<file path="config.mk">
export PLATFORM = asap7
export DESIGN_NAME = std_mem_d1_stream_writer
export DESIGN_NICKNAME = d
export VERILOG_FILES = /design/src/rtl/std_mem_stream_pkg.sv /design/src/rtl/std_mem_addr_wrap.sv /design/src/rtl/std_mem_d1_stream_writer.sv
export SDC_FILE = /design/constraint.sdc
export NUM_CORES = 1
export LEC_CHECK = 0
export BUFFER_PORTS_ARGS = -buffer_cell BUFx3_ASAP7_75t_R
export CORE_MARGIN = 0.5
export CORE_UTILIZATION = 45
export CORNER = TC
export CTS_CLUSTER_DIAMETER = 30
export CTS_CLUSTER_SIZE = 20
export DETAILED_ROUTE_END_ITERATION = 16
export GPL_TIMING_DRIVEN = 0
export PLACE_DENSITY = 0.74
export SYNTH_ARGS = -nofsm -noshare
export SYNTH_HDL_FRONTEND = slang
export SYNTH_SLANG_ARGS = --single-unit
</file>
<file path="constraint.sdc">
# times in ps, capacitances in fF
create_clock -name clk -period 236 [get_ports clk]
set_clock_uncertainty 15 [all_clocks]
set_input_delay 11.8 -clock clk [delete_from_list [all_inputs] [get_ports clk]]
set_output_delay 11.8 -clock clk [all_outputs]
set_load 1 [all_outputs]
</file>
<file path="src/rtl/std_mem_stream_pkg.sv">
// ============================================================================
//  Module      : std_mem_stream_pkg
//  Description : Shared state encoding and constants for the 1-D memory
//                stream controllers (writer today, matching reader later).
//  Revision    : 1.0 - initial release
// ============================================================================
`default_nettype none

package std_mem_stream_pkg;

    typedef enum logic [2:0] {
        ST_IDLE   = 3'd0,
        ST_ACCEPT = 3'd1,
        ST_WRITE  = 3'd2,
        ST_WAIT   = 3'd3,
        ST_FIN    = 3'd4
    } stream_state_t;

    // Cycles a controller may sit waiting for mem_done before it is flagged.
    localparam int unsigned c_wait_timeout = 64;

endpackage

`default_nettype wire

</file>
<file path="src/rtl/std_mem_addr_wrap.sv">
// ============================================================================
//  Module      : std_mem_addr_wrap
//  Description : Address register with load and modulo-SIZE increment.
//  Revision    : 1.0 - initial release
// ============================================================================
`default_nettype none

module std_mem_addr_wrap #(
    parameter int SIZE     = 16,
    parameter int IDX_SIZE = 4
) (
    input  logic                clk,
    input  logic                reset,
    input  logic                i_load,
    input  logic [IDX_SIZE-1:0] i_base,
    input  logic                i_inc,
    output logic [IDX_SIZE-1:0] o_addr
);

    logic [IDX_SIZE-1:0] r_addr;

    // Wrap at SIZE-1 rather than at the natural 2^IDX_SIZE rollover.
    always_ff @(posedge clk) begin
        if (reset) begin
            r_addr <= '0;
        end else if (i_load) begin
            r_addr <= i_base;
        end else if (i_inc) begin
            if (r_addr == IDX_SIZE'(SIZE - 1))
                r_addr <= '0;
            else
                r_addr <= r_addr + 1'b1;
        end
    end

    assign o_addr = r_addr;

endmodule

`default_nettype wire

</file>
<file path="src/rtl/std_mem_d1_stream_writer.sv">
// ============================================================================
//  Module      : std_mem_d1_stream_writer
//  Description : go/done controller that writes len words from a valid/ready
//                stream into a std_mem_d1 at consecutive (wrapping) addresses.
//                Optional simulation checks: define CALYX_MEM_STREAM_CHECK_EN.
//  Revision    : 1.0 - initial release
// ============================================================================
`default_nettype none

module std_mem_d1_stream_writer #(
    parameter int WIDTH    = 32,
    parameter int SIZE     = 16,
    parameter int IDX_SIZE = 4
) (
    input  logic                clk,
    input  logic                reset,
    input  logic                go,
    input  logic [IDX_SIZE-1:0] base,
    input  logic [IDX_SIZE:0]   len,
    input  logic                in_valid,
    input  logic [WIDTH-1:0]    in_data,
    output logic                in_ready,
    output logic [IDX_SIZE-1:0] mem_addr0,
    output logic [WIDTH-1:0]    mem_write_data,
    output logic                mem_write_en,
    input  logic                mem_done,
    output logic [IDX_SIZE:0]   count,
    output logic                done
);

    import std_mem_stream_pkg::*;

    stream_state_t       r_state;
    stream_state_t       w_next;
    logic [IDX_SIZE:0]   r_len;
    logic [IDX_SIZE:0]   r_count;
    logic [WIDTH-1:0]    r_data;
    logic                w_load;
    logic                w_inc;
    logic                w_last;

    assign w_last = ((r_count + (IDX_SIZE+1)'(1)) == r_len);

    always_ff @(posedge clk) begin
        if (reset)
            r_state <= ST_IDLE;
        else
            r_state <= w_next;
    end

    always_comb begin
        w_next = r_state;
        w_load = 1'b0;
        w_inc  = 1'b0;
        case (r_state)
            ST_IDLE: begin
                if (go) begin
                    w_load = 1'b1;
                    w_next = (len == '0) ? ST_FIN : ST_ACCEPT;
                end
            end
            ST_ACCEPT: begin
                if (in_valid)
                    w_next = ST_WRITE;
            end
            ST_WRITE: w_next = ST_WAIT;
            // Only WAIT consumes mem_done; a pulse coincident with the strobe is dropped.
            ST_WAIT: begin
                if (mem_done) begin
                    w_inc  = 1'b1;
                    w_next = w_last ? ST_FIN : ST_ACCEPT;
                end
            end
            ST_FIN:  w_next = ST_IDLE;
            default: w_next = ST_IDLE;
        endcase
    end

    always_ff @(posedge clk) begin
        if (reset) begin
            r_len   <= '0;
            r_count <= '0;
            r_data  <= '0;
        end else begin
            if (w_load) begin
                r_len   <= len;
                r_count <= '0;
            end
            if (r_state == ST_ACCEPT && in_valid)
                r_data <= in_data;
            if (w_inc)
                r_count <= r_count + 1'b1;
        end
    end

    std_mem_addr_wrap #(
        .SIZE     (SIZE),
        .IDX_SIZE (IDX_SIZE)
    ) u_addr (
        .clk    (clk),
        .reset  (reset),
        .i_load (w_load),
        .i_base (base),
        .i_inc  (w_inc),
        .o_addr (mem_addr0)
    );

    assign in_ready       = (r_state == ST_ACCEPT);
    assign mem_write_en   = (r_state == ST_WRITE);
    assign mem_write_data = r_data;
    assign count          = r_count;
    assign done           = (r_state == ST_FIN);

`ifdef CALYX_MEM_STREAM_CHECK_EN
    logic [WIDTH-1:0] r_chk_data;
    logic             r_chk_stall;
    logic [6:0]       r_chk_wait;

    always_ff @(posedge clk) begin
        if (reset) begin
            r_chk_data  <= '0;
            r_chk_stall <= 1'b0;
            r_chk_wait  <= '0;
        end else begin
            r_chk_data  <= in_data;
            r_chk_stall <= in_valid && !in_ready;
            if (r_chk_stall && in_valid && (in_data != r_chk_data))
                $error("std_mem_d1_stream_writer: in_data changed while stalled");
            if (mem_done && (r_state != ST_WRITE) && (r_state != ST_WAIT))
                $error("std_mem_d1_stream_writer: mem_done outside WRITE/WAIT");
            if (r_state == ST_WAIT) begin
                if (r_chk_wait != 7'h7f)
                    r_chk_wait <= r_chk_wait + 1'b1;
                if (r_chk_wait == 7'(c_wait_timeout))
                    $error("std_mem_d1_stream_writer: WAIT exceeded timeout");
            end else begin
                r_chk_wait <= '0;
            end
            if (int'(mem_addr0) >= SIZE)
                $error("std_mem_d1_stream_writer: mem_addr0 out of range");
        end
    end
`endif

endmodule

`default_nettype wire

</file>
==> flow_summary.toml <==
[status]
outcome = "complete, but fails checks"
violations = "setup timing"

[min_path]
hold_end = "count[1]"
worst_hold_startpoint = "reset"
hold_class = "in -> reg"
hold_depth = 5

[synthesis]
yosys_warnings = 1
ys_ff_latch = 49
synth_nets = 315
netlist_area_sq_um = 34.1
syn_avg_cell_area_sq_um = 0.127
syn_inst = 269
synth.distinct_cells = 29
ys_seq_area_frac = 0.419

[critical_path]
path_class = "reg -> reg"
crit_path_frequent_cell = "BUFx6f"
crit_path_max_incr_delay_ps = 72
critPathBufInv = 3
cp_cell_sequence = "BUFx6f > OR3x1 > BUFx6f > BUFx6f > NAND2x1 > OA211x2"
worstRegToRegCells = 6
cpMaxStageDelayCell = "DFFHQNx1"
r2r_start = "r_state[0]"
cp-start-kind = "register"
cp-end-kind = "register"
cp.arrival_ps = 286
reg2reg_slack_ps = -17
cp_top_family = "buffers and inverters"
worstPathRequired_ps = 269
critPathMaxFanout = 7
reg2reg_to = "mem_write_data[25]"

[power_and_ir_drop]
peakVddDrop_uv = 4570
leakagePower_nw = 58.3
power_density_mw_per_mm2 = 11700

[finish]
nets = 556
final_common_cell = "BUFx2"
antenna-diode-count = 0
area_growth_pct = 67.3
final_cell_mix = "BUFx2, BUFx3, INVx1, DFFHQNx1, OA211x2"
fin_cells = 574
final_util = 0.764
drive_gt1_frac = 0.655

[run]
maxCapViolations = 0

[routing]
drc = 0
firstDrtPassIters = 4
detail_route.wl_per_cell_um = 1.55
via_count = 3390
viasPerCell = 5.91
wl_um = 892
ant_nets = 0
drt_iter0_markers = 32

[die]
io-pin-count = 90
dieHeight_um = 9.70
die_width_um = 9.70
coreArea_sq_um = 74.6
std_cell_rows = 32
dieArea_sq_um = 94.1
start_util = 0.457

[timing]
timing.final.ws_setup_ps = -16.9
min_period_ps = 253
fmax_mhz = 3950
period_share = 1.07
rsz0062_at_grt = "yes"
hold_viol = 0
tightest_slew_ps = 56.5
maxSlewViolCount = 0
setup_violations = 47
fin_setup_tns_ps = -547
max_slew_margin = 0.823

[cts]
clockRootBuffer = "BUFx2"
cts.sinks = 49
cts.htree.levels = 2
cts_buffers = 5
clkTransAtPathRegs_ps = 45
clock_path_buffers = 2
insertion_delay_ps = 58
cts_tree = "built"

[placed_design]
dp_hpwl_um = 503
numPortBuffers = 88
gp_congestion = 0.530
dp.cells = 421

[global_routing]
grt_pass1_vias = 3116
grt_max_degree = 16
grt_pass1_wl_um = 1340
grtUsageTotal = 0.107
grt_overflow = 0
## worst reg2reg max path: stages (launching register included)
cell and delay (ps):
DFFHQNx1 72, BUFx6f 27, OR3x1 35, BUFx6f 28
BUFx6f 25, NAND2x1 13, OA211x2 29
## cells by family (layout without fill, tap and decap cells)
| logic type | count (synthesis) | in the layout | synth area share |
|---|---|---|---|
| and+or+nand+nor | 85 | 85 | 0.229 |
| AOI/OAI and AO/OA | 62 | 62 | 0.216 |
| DFF | 49 | 49 | 0.419 |
| buffers and inverters | 67 | 308 | 0.107 |
| xor gates and xnor gates | 6 | 6 | 0.0287 |
## what timing repair did
action / CTS / global route
hold buffers: 101 / 26
endpoints found under the hold margin: 49 / 26
gates resized for setup: 7 / 15
endpoints found under the setup margin: 44 / 50
pin swaps: 14 / 16
setup buffers: 9 / 5
gates cloned: 2 / 3
## cell usage after synthesis
| master | number | area (sq um) |
|---|---|---|
| DFFHQNx1 | 49 | 14.3 |
| INVx1 | 49 | 2.14 |
| NAND2x1 | 42 | 3.67 |
| OA211x2 | 41 | 4.78 |
| AND3x1 | 10 | 0.875 |
| OR3x1 | 10 | 0.875 |
| BUFx2 | 9 | 0.656 |
| AO21x1 | 7 | 0.612 |
| BUFx3 | 7 | 0.612 |
| AND2x2 | 5 | 0.437 |
| AOI21x1 | 5 | 0.583 |
| OR2x2 | 5 | 0.437 |
| OA21x2 | 4 | 0.408 |
| AOI211x1 | 3 | 0.525 |
| NOR2x1 | 3 | 0.262 |
| XOR2x2 | 3 | 0.481 |
| AND4x2 | 2 | 0.233 |
| NAND3x1 | 2 | 0.321 |
| OR4x1 | 2 | 0.204 |
| XNOR2x2 | 2 | 0.321 |
| AND4x1 | 1 | 0.102 |
| AO211x2 | 1 | 0.233 |
| AO31x2 | 1 | 0.233 |
| BUFx6f | 1 | 0.146 |
| INVx3 | 1 | 0.0729 |
| NOR3x1 | 1 | 0.160 |
| OR4x2 | 1 | 0.117 |
| OR5x1 | 1 | 0.117 |
| XNOR2x1 | 1 | 0.175 |
## report_power, final
part | switching (mW) | leakage [nW] | internal, mW | total [mW]
registers | 0.0173 | 11.0 | 0.277 | 0.294
logic | 0.0852 | 46.1 | 0.137 | 0.222
clock network | 0.0840 | 1.19 | 0.0666 | 0.151
## metal layers
layer	GRT usage	up-vias	wire, um
M7	0	-	0
M3	0.220	211	466
M4	0.0304	56	70
M6	0	0	0
M2	0.235	1759	314
M1	-	1364	-
M5	0.0365	0	41
## worst max-delay path by stage
stage	endpoint	startpoint	slack [ps]	cells after the start
finish	mem_write_data[25]	r_state[0]	-17	6
global route	u_addr.o_addr[3]	r_state[2]	-23	6
CTS	u_addr.o_addr[3]	r_state[2]	-18	6
detailed placement	u_addr.o_addr[3]	r_state[2]	-24	6
global placement	u_addr.o_addr[3]	r_state[2]	-24	6
floorplan	u_addr.o_addr[3]	r_state[2]	-14	6
## per-stage QoR
stage | hold WS, ps | setup WS (ps) | total power [mW] | area, sq um
6_report | 1.16 | -16.9 | 0.667 | 57.0
5_1_grt | 1.33 | -22.9 | 0.682 | 57.0
4_1_cts | -4.95 | -17.7 | 0.644 | 53.9
3_5_place_dp | 21.8 | -24.0 | 0.468 | 44.4
3_3_place_gp | 21.8 | -24.1 | 0.467 | 44.4
2_1_floorplan | 12.4 | -14.3 | 0.413 | 34.8
## registers in the layout, indices dropped and copies added, names as in the netlist
signal	cells
count	5
mem_write_data	32
r_len	5
r_state	3
u_addr.o_addr	4
## cell type report
class                           instances  area [sq um]
Buffer                                 17          2.23
Clock buffer                            6         0.802
Clock inverter                          1         0.102
Fill cell                             349          17.6
Inverter                               50          2.23
Multi-Input combinational cell        153          16.6
Sequential cell                        49          14.3
Tap cell                               64          1.87
Timing Repair Buffer                  234          18.9
(Power assumes the default switching activity.)
